**config.mk**
```make
export PLATFORM = ihp-sg13g2
export DESIGN_NAME = demux1x2_buffered_flat
export DESIGN_NICKNAME = d
export VERILOG_FILES = /design/src/rtl/demux_pkg.sv /design/src/rtl/demux1x2_buffered_if.sv /design/src/rtl/demux_fifo2.sv /design/src/rtl/demux1x2_buffered.sv /design/src/flat_wrapper.sv
export SDC_FILE = /design/constraint.sdc
export NUM_CORES = 1
export LEC_CHECK = 0
export BUFFER_PORTS_ARGS = -buffer_cell sg13g2_buf_1
export CORE_MARGIN = 20
export CORE_UTILIZATION = 55
export DETAILED_ROUTE_END_ITERATION = 6
export GPL_TIMING_DRIVEN = 0
export PLACE_DENSITY = 0.81
export SKIP_CTS_REPAIR_TIMING = 1
export SLEW_MARGIN = 20
export SYNTH_ARGS = -nofsm -noshare
export SYNTH_HDL_FRONTEND = slang
export SYNTH_HIERARCHICAL = 1
export SYNTH_SLANG_ARGS = --single-unit
```
**constraint.sdc**
```tcl
create_clock -name clk -period 1.55 [get_ports clk]
set_input_delay 0.155 -clock clk [delete_from_list [all_inputs] [get_ports clk]]
set_output_delay 0.155 -clock clk [all_outputs]
set_load 0.005 [all_outputs]
```
**src/rtl/demux_pkg.sv**
```systemverilog
// Shared constants and helpers for the buffered 1x2 demultiplexer.
package demux_pkg;

    localparam int unsigned DEMUX_DEPTH   = 2;
    localparam int unsigned DEMUX_CNT_W   = 16;
    localparam int unsigned DEMUX_FCOUNT_W = $clog2(DEMUX_DEPTH + 1);

    // Saturating increment for the accepted-word statistics counters.
    function automatic logic [DEMUX_CNT_W-1:0] sat_inc(input logic [DEMUX_CNT_W-1:0] v);
        return (v == {DEMUX_CNT_W{1'b1}}) ? v : v + DEMUX_CNT_W'(1);
    endfunction

endpackage

```
**src/rtl/demux1x2_buffered_if.sv**
```systemverilog
// Input word stream plus two buffered output streams of the 1x2 demultiplexer.
interface demux1x2_buffered_if #(parameter int unsigned WIDTH = 8) ();

    logic [WIDTH-1:0] in_data;
    logic             in_sel;
    logic             in_valid;
    logic             in_ready;
    logic [WIDTH-1:0] out0_data;
    logic             out0_valid;
    logic             out0_ready;
    logic [WIDTH-1:0] out1_data;
    logic             out1_valid;
    logic             out1_ready;

    modport master (
        output in_data, in_sel, in_valid, out0_ready, out1_ready,
        input  in_ready, out0_data, out0_valid, out1_data, out1_valid
    );

    modport slave (
        input  in_data, in_sel, in_valid, out0_ready, out1_ready,
        output in_ready, out0_data, out0_valid, out1_data, out1_valid
    );

endinterface

```
**src/rtl/demux_fifo2.sv**
```systemverilog
// Two-entry FIFO with 1-bit wrapping pointers; head word is read straight from storage.
module demux_fifo2
    import demux_pkg::*;
#(
    parameter int unsigned WIDTH = 8
) (
    input  logic                      clk,
    input  logic                      rst_n,
    input  logic                      push,
    input  logic                      pop,
    input  logic [WIDTH-1:0]          din,
    output logic [WIDTH-1:0]          dout,
    output logic [DEMUX_FCOUNT_W-1:0] count,
    output logic                      full,
    output logic                      empty
);

    logic [WIDTH-1:0] mem [DEMUX_DEPTH];
    logic             wr_ptr;
    logic             rd_ptr;
    logic             do_push;
    logic             do_pop;

    // A full buffer never accepts, even when it pops in the same cycle.
    assign do_push = push && !full;
    assign do_pop  = pop && !empty;

    always_ff @(posedge clk or negedge rst_n) begin
        if (!rst_n) begin
            for (int i = 0; i < int'(DEMUX_DEPTH); i++) mem[i] <= '0;
            wr_ptr <= 1'b0;
            rd_ptr <= 1'b0;
            count  <= '0;
        end else begin
            if (do_push) begin
                mem[wr_ptr] <= din;
                wr_ptr      <= ~wr_ptr;
            end
            if (do_pop) rd_ptr <= ~rd_ptr;
            unique case ({do_push, do_pop})
                2'b10:   count <= count + DEMUX_FCOUNT_W'(1);
                2'b01:   count <= count - DEMUX_FCOUNT_W'(1);
                default: count <= count;
            endcase
        end
    end

    assign dout  = mem[rd_ptr];
    assign full  = (count == DEMUX_FCOUNT_W'(DEMUX_DEPTH));
    assign empty = (count == '0);

endmodule

```
**src/rtl/demux1x2_buffered.sv**
```systemverilog
// Routes each accepted word into one of two independent 2-entry port buffers.
// Optional accepted-word counters cnt0/cnt1 are compiled in with DEMUX_STATS_EN.
module demux1x2_buffered
    import demux_pkg::*;
#(
    parameter int unsigned WIDTH = 8
) (
    input  logic                   clk,
    input  logic                   rst_n,
    demux1x2_buffered_if.slave     bus
`ifdef DEMUX_STATS_EN
    ,
    output logic [DEMUX_CNT_W-1:0] cnt0,
    output logic [DEMUX_CNT_W-1:0] cnt1
`endif
);

    logic                      push0, push1;
    logic                      pop0, pop1;
    logic                      full0, full1;
    logic                      empty0, empty1;
    logic [DEMUX_FCOUNT_W-1:0] count0, count1;
    logic                      unused_counts;

    // Readiness depends only on the selected buffer's occupancy.
    assign bus.in_ready = bus.in_sel ? !full1 : !full0;

    assign push0 = bus.in_valid && bus.in_ready && !bus.in_sel;
    assign push1 = bus.in_valid && bus.in_ready &&  bus.in_sel;
    assign pop0  = bus.out0_valid && bus.out0_ready;
    assign pop1  = bus.out1_valid && bus.out1_ready;

    assign bus.out0_valid = !empty0;
    assign bus.out1_valid = !empty1;
    assign unused_counts  = ^{count0, count1};

    demux_fifo2 #(.WIDTH(WIDTH)) u_fifo0 (
        .clk   (clk),
        .rst_n (rst_n),
        .push  (push0),
        .pop   (pop0),
        .din   (bus.in_data),
        .dout  (bus.out0_data),
        .count (count0),
        .full  (full0),
        .empty (empty0)
    );

    demux_fifo2 #(.WIDTH(WIDTH)) u_fifo1 (
        .clk   (clk),
        .rst_n (rst_n),
        .push  (push1),
        .pop   (pop1),
        .din   (bus.in_data),
        .dout  (bus.out1_data),
        .count (count1),
        .full  (full1),
        .empty (empty1)
    );

`ifdef DEMUX_STATS_EN
    // Per-port accepted-word counters, saturating.
    always_ff @(posedge clk or negedge rst_n) begin
        if (!rst_n) begin
            cnt0 <= '0;
            cnt1 <= '0;
        end else begin
            if (push0) cnt0 <= sat_inc(cnt0);
            if (push1) cnt1 <= sat_inc(cnt1);
        end
    end
`endif

endmodule

```
**src/flat_wrapper.sv**
```systemverilog
// flat-port wrapper written by rule: the top's interface ports become plain ports
module demux1x2_buffered_flat import demux_pkg::*;
#(
    parameter int unsigned WIDTH = 8
)
  (clk, rst_n, bus_in_data, bus_in_sel, bus_in_valid, bus_out0_ready, bus_out1_ready, bus_in_ready, bus_out0_data, bus_out0_valid, bus_out1_data, bus_out1_valid);
  demux1x2_buffered_if #(.WIDTH(WIDTH)) bus_i ();
  input  logic clk;
  input  logic rst_n;
  input wire logic [$bits(bus_i.in_data)-1:0] bus_in_data;
  input wire logic [$bits(bus_i.in_sel)-1:0] bus_in_sel;
  input wire logic [$bits(bus_i.in_valid)-1:0] bus_in_valid;
  input wire logic [$bits(bus_i.out0_ready)-1:0] bus_out0_ready;
  input wire logic [$bits(bus_i.out1_ready)-1:0] bus_out1_ready;
  output wire logic [$bits(bus_i.in_ready)-1:0] bus_in_ready;
  output wire logic [$bits(bus_i.out0_data)-1:0] bus_out0_data;
  output wire logic [$bits(bus_i.out0_valid)-1:0] bus_out0_valid;
  output wire logic [$bits(bus_i.out1_data)-1:0] bus_out1_data;
  output wire logic [$bits(bus_i.out1_valid)-1:0] bus_out1_valid;
  assign bus_i.in_data = bus_in_data;
  assign bus_i.in_sel = bus_in_sel;
  assign bus_i.in_valid = bus_in_valid;
  assign bus_i.out0_ready = bus_out0_ready;
  assign bus_i.out1_ready = bus_out1_ready;
  assign bus_in_ready = bus_i.in_ready;
  assign bus_out0_data = bus_i.out0_data;
  assign bus_out0_valid = bus_i.out0_valid;
  assign bus_out1_data = bus_i.out1_data;
  assign bus_out1_valid = bus_i.out1_valid;
  demux1x2_buffered #(.WIDTH(WIDTH)) u_core (.clk(clk), .rst_n(rst_n), .bus(bus_i));
endmodule
```
==> results of run 1 <==
flip-flops by register name, indices dropped and copies added, names as in the netlist:
name and cells:
u_core/u_fifo0/count 2, u_core/u_fifo0/mem 16, u_core/u_fifo0/rd_ptr 1, u_core/u_fifo0/wr_ptr 1
u_core/u_fifo1/count 2, u_core/u_fifo1/mem 16, u_core/u_fifo1/rd_ptr 1, u_core/u_fifo1/wr_ptr 1
power breakdown:
part / internal (uW) / total (uW) / switching [uW]
logic: 656 / 1090 / 434
registers: 2090 / 2280 / 193
clock network: 212 / 426 / 214
metrics by stage:
step	instances	hold WS, ns	total power [uW]
after floorplan	142	0.252	3000
after global placement	174	0.290	3320
after detailed placement	184	0.304	3410
after CTS	193	0.155	3840
after global routing	193	0.147	4000
final	193	0.165	3800
path summary, 6_finish.rpt:
path | start | endpoint | slack, ns | cells after the start
max in group asynchronous | rst_n | u_core/u_fifo1/mem[12] | 0.88 | 4
min reg2reg | u_core/u_fifo1/wr_ptr | u_core/u_fifo1/wr_ptr | 0.31 | 1
max reg2reg | u_core/u_fifo1/count[0] | u_core/u_fifo1/mem[10] | 0.07 | 6
max | u_core/u_fifo1/count[0] | u_core/u_fifo1/mem[10] | 0.07 | 6
min in group asynchronous | rst_n | u_core/u_fifo1/mem[4] | 0.37 | 3
min | bus_in_data[6] | u_core/u_fifo0/mem[14] | 0.16 | 2
cell families (layout without fill, tap and decap cells):
| logic type | count (synthesis) | after routing | share of synthesized area (%) |
|---|---|---|---|
| xor+xnor | 3 | 3 | 1.30 |
| simple gates | 27 | 27 | 8.37 |
| mux | 48 | 48 | 25.9 |
| compound gates | 13 | 13 | 3.67 |
| buf+inv | 11 | 62 | 2.38 |
| flops | 40 | 40 | 58.3 |
Yosys cell counts (all sizes together):
master | n | area, sq um
mux2 | 48 | 871
dfrbpq | 40 | 1960
inv | 8 | 56.2
a21oi | 7 | 68.9
o21ai | 6 | 54.4
nand2b | 5 | 50.8
nor2b | 5 | 49.0
nor3 | 5 | 74.4
nor2 | 4 | 29.0
and2 | 3 | 27.2
buf | 3 | 23.6
xnor2 | 3 | 43.5
nand3 | 2 | 18.1
and3 | 1 | 12.7
nand2 | 1 | 7.26
nand3b | 1 | 12.7
final cells by class:
| cell class | count | area (sq um) | area share (%) |
|---|---|---|---|
| flip-flops and latches | 40 | 1960 | 51.6 |
| multi-input cells | 91 | 1330 | 34.9 |
| repair buffers | 42 | 305 | 8.02 |
| clock buffers | 9 | 131 | 3.44 |
| inverters | 8 | 56.2 | 1.48 |
| plain buffers | 3 | 23.6 | 0.621 |
metal layers:
metal	track usage, %	part of all wire, %	up-vias
Metal4	0	1.3	0
Metal1	-	-	634
Metal5	0	0	-
Metal2	15.5	56	582
Metal3	8.49	43	18
worst reg2reg max path, stage by stage, from the launching register on:
cell             delay [ns]
sg13g2_dfrbpq_1        0.24
sg13g2_nand2b_2        0.16
sg13g2_inv_4           0.04
sg13g2_nor3_2          0.21
sg13g2_inv_1           0.08
sg13g2_nor3_2          0.37
sg13g2_mux2_1          0.25
==> flow_metrics.tcl, run 1 <==
set metrics [dict create \
    run_status "completed" \
    seq_area_frac_synth_pct 58.3 \
    syn_to_final_growth_pct 13.2 \
    metal3WireLength_mm 2.37 \
    fanout_violations 0 \
    ctsRootBufferMaster "sg13g2_buf_4" \
    initial_utilization_pct 60.1 \
    diodes 0 \
    clk-insertion-delay-late_ns 0.22 \
    crit_path_top_delay_cell "sg13g2_nor3_2" \
    gp_congestion 0.507 \
    dpl_cell_area_sq_um 3660 \
    power_density_relative_to_cell_area_nw_per_um2 999 \
    dr.first_iter.drc_count 24 \
    detailed_route_wire_length_per_cell_microns 28.6 \
    layout_commonest_cell "sg13g2_mux2_1" \
    nNetsFinal 209 \
    cts_sinks 40 \
    timing.setup.critical_path_class "reg -> reg" \
    worst-endpoint-arrival_ns 1.58 \
    clk_pin_slew_ns 0.04 \
    worst_setup_path_start_kind "flop" \
    timing_hold_violations_final 0 \
    cp.required_ns 1.65 \
    synthCells 142 \
    max-cap-violations 0 \
    fp.dieArea_sq_um 14000 \
    detailedRoute.firstPassIterationCount 4 \
    metal4_wirelength_microns 69 \
    cts.path.max_buffers 2 \
    achievable-frequency_mhz 676 \
    ys.warnings.count 6 \
    tritoncts "done" \
    grt_pass1_vias 1294 \
    layout.core_utilization_pct 68.1 \
    worst_slew_pin_tran_ns 0.440 \
    min-delay-path-class "in -> reg" \
    synth-seq-cells 40 \
    wire_length_of_the_first_global_routing_pass_mm 8.63 \
    post-dp-hpwl_mm 4.23 \
    fraction_of_layout_cells_with_a_size_suffix_above_1_pct 10.9 \
    postRouteWirelength_mm 5.52 \
    power.leakage_uw 0.132 \
    globalRoute.totalOverflow 0 \
    critical_path_buf_inv_count 2 \
    library_cell_appearing_most_often_on_the_critical_path "sg13g2_nor3_2" \
    portBuffers 32 \
    fillerInstances 268 \
    coreArea_sq_um 5580 \
    synthesis.area_sq_um 3360 \
    post_synth_num_cell_types 23 \
    rows 19 \
    setup_ws_final_ns 0.0717 \
    htree_num_levels 3 \
    via_count 1234 \
    syn-mean-instance-area_sq_um 23.7 \
    timing.clock.skew_ns 0.00374 \
    rsz0062_at_grt "false" \
    mostFrequentLayoutCells "sg13g2_mux2_1, sg13g2_buf_1, sg13g2_dfrbpq_1" \
    syn_nets 156 \
    worstPathCellList "nand2b_2, inv_4, nor3_2, inv_1, nor3_2, mux2_1" \
    numCtsBuffers 9 \
    setup-violations-final 0 \
    number_of_antenna_violations_at_the_first_check_in_global_routing 0 \
    slew_headroom_pct 82.4 \
    drt.antenna.violating_nets 0 \
    crit_path_end_kind "flop" \
    slowest_cell_delay_on_critical_path_ns 0.37 \
    setup_tns_ns 0 \
    via_per_inst 6.39 \
    tap-cell-count 0 \
    fin_crit_ns 1.48 \
    boundaryPins 33 \
    design_area_sq_um 3800 \
    floorplan.die.height_microns 118 \
    pre_cts_slack_ns 0.0102 \
    die-width_microns 118 \
    grt_use_total_pct 5.76 \
    vdd_ir_drop_max_v 0.00449 \
    critical-path-top-delay-family "simple AND/OR/NAND/NOR gates" \
    path_max_fanout 8 \
    drc 0 \
    final_min_period_over_clock_period_pct 95.4 \
    pin_count_of_the_biggest_net_entering_global_routing 9 \
    slew_violations 0 \
    metal2Wirelength_mm 3.08 \
]
No activity file was read; power rests on OpenSTA's default activity.
==> run 2, diff against run 1 <==
--- a/config.mk
+++ b/config.mk
@@ -5,12 +5,13 @@
 export SDC_FILE = /design/constraint.sdc
 export NUM_CORES = 1
 export LEC_CHECK = 0
-export BUFFER_PORTS_ARGS = -buffer_cell sg13g2_buf_1
+export BUFFER_PORTS_ARGS = -buffer_cell sg13g2_buf_2
 export CORE_MARGIN = 20
-export CORE_UTILIZATION = 55
+export CORE_UTILIZATION = 57
+export CTS_BUF_LIST = sg13g2_buf_8
 export DETAILED_ROUTE_END_ITERATION = 6
 export GPL_TIMING_DRIVEN = 0
-export PLACE_DENSITY = 0.81
+export PLACE_DENSITY = 0.84
 export SKIP_CTS_REPAIR_TIMING = 1
 export SLEW_MARGIN = 20
 export SYNTH_ARGS = -nofsm -noshare
==> flow_metrics.tcl, run 2 (same netlist as run 1, synthesis figures left out) <==
set metrics [dict create \
    cp.required_ns 1.59 \
    rsz0062_at_grt "false" \
    grt_use_total_pct 6.14 \
    cts_sinks 40 \
    fp.dieArea_sq_um 13600 \
    achievable-frequency_mhz 716 \
    power.leakage_uw 0.125 \
    die-width_microns 117 \
    tap-cell-count 0 \
    grt_pass1_vias 1314 \
    timing.setup.critical_path_class "reg -> reg" \
    timing.clock.skew_ns 0.00266 \
    setup_ws_final_ns 0.154 \
    fin_crit_ns 1.40 \
    postRouteWirelength_mm 5.94 \
    mostFrequentLayoutCells "sg13g2_mux2_1, sg13g2_dfrbpq_1, sg13g2_buf_2" \
    path_max_fanout 8 \
    worst_slew_pin_tran_ns 0.280 \
    worst_setup_path_start_kind "flop" \
    hold_path_depth 2 \
    ctsRootBufferMaster "sg13g2_buf_8" \
    vdd_ir_drop_max_v 0.00502 \
    clk_pin_slew_ns 0.03 \
    detailedRoute.firstPassIterationCount 4 \
    portBuffers 32 \
    totalPowerFinal_uw 4170 \
    top_regs "u_core/u_fifo0/mem (16), u_core/u_fifo1/mem (16)" \
    boundaryPins 33 \
    number_of_antenna_violations_at_the_first_check_in_global_routing 0 \
    pin_count_of_the_biggest_net_entering_global_routing 9 \
    cts.path.max_buffers 2 \
    drc 0 \
    gp_congestion 0.492 \
    nNetsFinal 210 \
    crit_path_end_kind "flop" \
    clk-insertion-delay-late_ns 0.17 \
    detailed_route_wire_length_per_cell_microns 30.6 \
    fillerInstances 229 \
    initial_utilization_pct 61.3 \
    floorplan.die.height_microns 117 \
    diodes 0 \
    power_density_relative_to_cell_area_nw_per_um2 1050 \
    pre_cts_slack_ns -0.0487 \
    numCtsBuffers 9 \
    rows 19 \
    setup-violations-final 0 \
    worst-endpoint-arrival_ns 1.44 \
    drt.antenna.violating_nets 0 \
    coreArea_sq_um 5480 \
    fraction_of_layout_cells_with_a_size_suffix_above_1_pct 28.9 \
    dr.first_iter.drc_count 45 \
    via_per_inst 6.25 \
    slew_headroom_pct 88.8 \
    fanout_violations 0 \
    via_count 1213 \
    layout_commonest_cell "sg13g2_mux2_1" \
    post-dp-hpwl_mm 4.29 \
    ff2ff_path_depth 6 \
    slew_violations 0 \
    htree_num_levels 3 \
    max-cap-violations 0 \
    run_status "completed" \
    syn_to_final_growth_pct 18.6 \
    globalRoute.totalOverflow 0 \
    tritoncts "done" \
    wire_length_of_the_first_global_routing_pass_mm 9.00 \
    timing_hold_violations_final 0 \
    min-delay-path-class "in -> reg" \
    final_min_period_over_clock_period_pct 90.0 \
    hold_ws_ns 0.204 \
]
-- run 2: changes by cell type in the layout (fill, tap and decap cells not counted) --
cell          before  now
sg13g2_buf_4       9    0
sg13g2_buf_8       0   11
sg13g2_buf_1      44   10
sg13g2_buf_2       1   34
-- run 2: through the flow --
stage / cell area [sq um] / util, % / std cells / TNS [ns]
detailed placement: 3710 / 67.8 / 183 / -0.517
global route: 3980 / 72.7 / 194 / 0
finish: 3980 / 72.7 / 194 / 0
global placement: 3650 / 66.6 / 174 / 0
CTS: 3930 / 71.6 / 192 / -0.729
floorplan: 3360 / - / 142 / 0
-- run 2: path summary, 6_finish.rpt --
kind / from / to / slack, ns
worst min-delay path: bus_in_data[0] / u_core/u_fifo1/mem[8] / 0.20
min in group asynchronous: rst_n / u_core/u_fifo1/mem[1] / 0.33
worst max-delay path: u_core/u_fifo0/count[0] / u_core/u_fifo0/mem[10] / 0.15
worst max register to register: u_core/u_fifo0/count[0] / u_core/u_fifo0/mem[10] / 0.15
worst min register to register: u_core/u_fifo1/wr_ptr / u_core/u_fifo1/wr_ptr / 0.31
max in group asynchronous: rst_n / u_core/u_fifo0/mem[2] / 0.80
-- run 2: critical path, stage by stage (launching register included) --
cell             delay (ns)
sg13g2_dfrbpq_1        0.25
sg13g2_nor2b_2         0.13
sg13g2_nor3_2          0.20
sg13g2_inv_1           0.14
sg13g2_nor3_2          0.16
sg13g2_buf_2           0.20
sg13g2_mux2_1          0.20
-- run 2: area by class of cell --
type	count	area (sq um)	area share, %
plain buffers	3	23.6	0.592
inverters	8	56.2	1.41
repair buffers	43	405	10.2
flip-flops and latches	40	1960	49.2
clock buffers	9	212	5.33
multi-input cells	91	1330	33.3
-- run 2: power by group --
| group | switching, uW | internal, uW |
|---|---|---|
| Sequential | 195 | 2090 |
| Clock | 258 | 426 |
| Combinational | 454 | 742 |
| Total | 907 | 3260 |
-- run 2: per-layer routing --
layer   track usage, %  wire, microns
Metal5               0              0
Metal4               0             64
Metal2            16.3           3440
Metal3            9.18           2430
==> run 3, diff against run 2 <==
--- a/config.mk
+++ b/config.mk
@@ -11,7 +11,7 @@
 export CTS_BUF_LIST = sg13g2_buf_8
 export DETAILED_ROUTE_END_ITERATION = 6
 export GPL_TIMING_DRIVEN = 0
-export PLACE_DENSITY = 0.84
+export PLACE_DENSITY = 0.82
 export SKIP_CTS_REPAIR_TIMING = 1
 export SLEW_MARGIN = 20
 export SYNTH_ARGS = -nofsm -noshare
==> flow_metrics.tcl, run 3 (same netlist as run 1, synthesis figures left out) <==
set metrics [dict create \
    drc 0 \
    grt_use_total_pct 5.83 \
    mostFrequentLayoutCells "sg13g2_mux2_1, sg13g2_dfrbpq_1, sg13g2_buf_2" \
    crit_path_top_delay_cell "sg13g2_nor3_2" \
    dr.first_iter.drc_count 52 \
    via_per_inst 6.18 \
    power_density_relative_to_cell_area_nw_per_um2 1040 \
    min-delay-path-class "in -> reg" \
    top_regs "u_core/u_fifo0/mem (16), u_core/u_fifo1/mem (16)" \
    clk_pin_slew_ns 0.03 \
    number_of_antenna_violations_at_the_first_check_in_global_routing 0 \
    nNetsFinal 210 \
    fp.dieArea_sq_um 13600 \
    metal3WireLength_mm 2.28 \
    fin_crit_ns 1.46 \
    ff2ff_path_depth 6 \
    coreArea_sq_um 5480 \
    postRouteWirelength_mm 5.48 \
    hold_path_depth 2 \
    syn_to_final_growth_pct 18.1 \
    rows 19 \
    metal2Wirelength_mm 3.10 \
    cts.path.max_buffers 2 \
    boundaryPins 33 \
    drt.antenna.violating_nets 0 \
    layout.core_utilization_pct 72.4 \
    die-width_microns 117 \
    final_min_period_over_clock_period_pct 94.1 \
    clk-insertion-delay-late_ns 0.16 \
    floorplan.die.height_microns 117 \
    portBuffers 32 \
    totalPowerFinal_uw 4140 \
    library_cell_appearing_most_often_on_the_critical_path "sg13g2_nor3_2" \
    tritoncts "done" \
    htree_num_levels 3 \
    grt_pass1_vias 1267 \
    achievable-frequency_mhz 686 \
    ctsRootBufferMaster "sg13g2_buf_8" \
    pre_cts_slack_ns 0.0175 \
    worst_slew_pin_tran_ns 0.409 \
    detailed_route_wire_length_per_cell_microns 28.3 \
    setup_ws_final_ns 0.0921 \
    cts_sinks 40 \
    max-cap-violations 0 \
    layout_commonest_cell "sg13g2_mux2_1" \
    fanout_violations 0 \
    timing.clock.skew_ns 0.00174 \
    setup-violations-final 0 \
    gp_congestion 0.507 \
    path_max_fanout 8 \
    post-dp-hpwl_mm 4.24 \
    worst-endpoint-arrival_ns 1.50 \
    via_count 1198 \
    crit_path_end_kind "flop" \
    diodes 0 \
    globalRoute.totalOverflow 0 \
    timing.setup.critical_path_class "reg -> reg" \
    slew_headroom_pct 83.7 \
    setup_tns_ns 0 \
    rsz0062_at_grt "false" \
    slowest_cell_delay_on_critical_path_ns 0.35 \
    fraction_of_layout_cells_with_a_size_suffix_above_1_pct 28.4 \
    initial_utilization_pct 61.3 \
    vdd_ir_drop_max_v 0.00423 \
    metal4_wirelength_microns 98 \
    timing_hold_violations_final 0 \
    pin_count_of_the_biggest_net_entering_global_routing 9 \
    slew_violations 0 \
    power.leakage_uw 0.126 \
    worstPathCellList "nand2b_2, inv_4, nor3_2, inv_1, nor3_2, mux2_1" \
    worst_setup_path_start_kind "flop" \
    wire_length_of_the_first_global_routing_pass_mm 8.60 \
    detailedRoute.firstPassIterationCount 4 \
    numCtsBuffers 9 \
    run_status "completed" \
    cp.required_ns 1.59 \
    tap-cell-count 0 \
]
run 3: cell count changes in the layout (fill, tap and decap cells not counted):
| cell | before | now |
|---|---|---|
| sg13g2_buf_8 | 11 | 10 |
| sg13g2_buf_1 | 10 | 11 |
run 3: path summary, 6_finish.rpt:
path,from,endpoint,slack [ns]
max,u_core/u_fifo1/count[0],u_core/u_fifo1/mem[12],0.09
min,bus_in_data[5],u_core/u_fifo1/mem[13],0.20
max reg2reg,u_core/u_fifo1/count[0],u_core/u_fifo1/mem[12],0.09
min reg2reg,u_core/u_fifo1/wr_ptr,u_core/u_fifo1/wr_ptr,0.30
max in group asynchronous,rst_n,u_core/u_fifo1/mem[12],0.83
min in group asynchronous,rst_n,u_core/u_fifo1/mem[6],0.42
run 3: area by class of cell:
cell class              instances  area [sq um]
plain buffers                   3          23.6
clock buffers                   9           212
fillers                       228          1520
inverters                       8          56.2
multi-input cells              91          1330
flip-flops and latches         40          1960
repair buffers                 43           388
run 3: metrics by stage:
stage	hold WS, ns	instance area [sq um]	cells
detailed placement	0.297	3720	184
floorplan	0.252	3360	142
global placement	0.290	3650	174
CTS	0.194	3930	193
finish	0.203	3970	194
global route	0.189	3970	194
run 3: per-layer routing:
layer   vias up  track usage, %  part of all wire (%)
Metal2      541            15.6                    57
Metal5        -               0                     0
Metal4        0               0                   1.8
Metal1      638               -                     -
Metal3       19            8.59                    42
run 3: power breakdown:
part           internal (uW)  switching [uW]
clock                    425             245
sequential              2100             198
combinational            734             441
run 3: critical path: cells and delay by family (launching register included):
family                 cells  cell delay (ns)
muxes                      1             0.25
buffers and inverters      2             0.12
DFF                        1             0.25
and+or+nand+nor            3             0.72
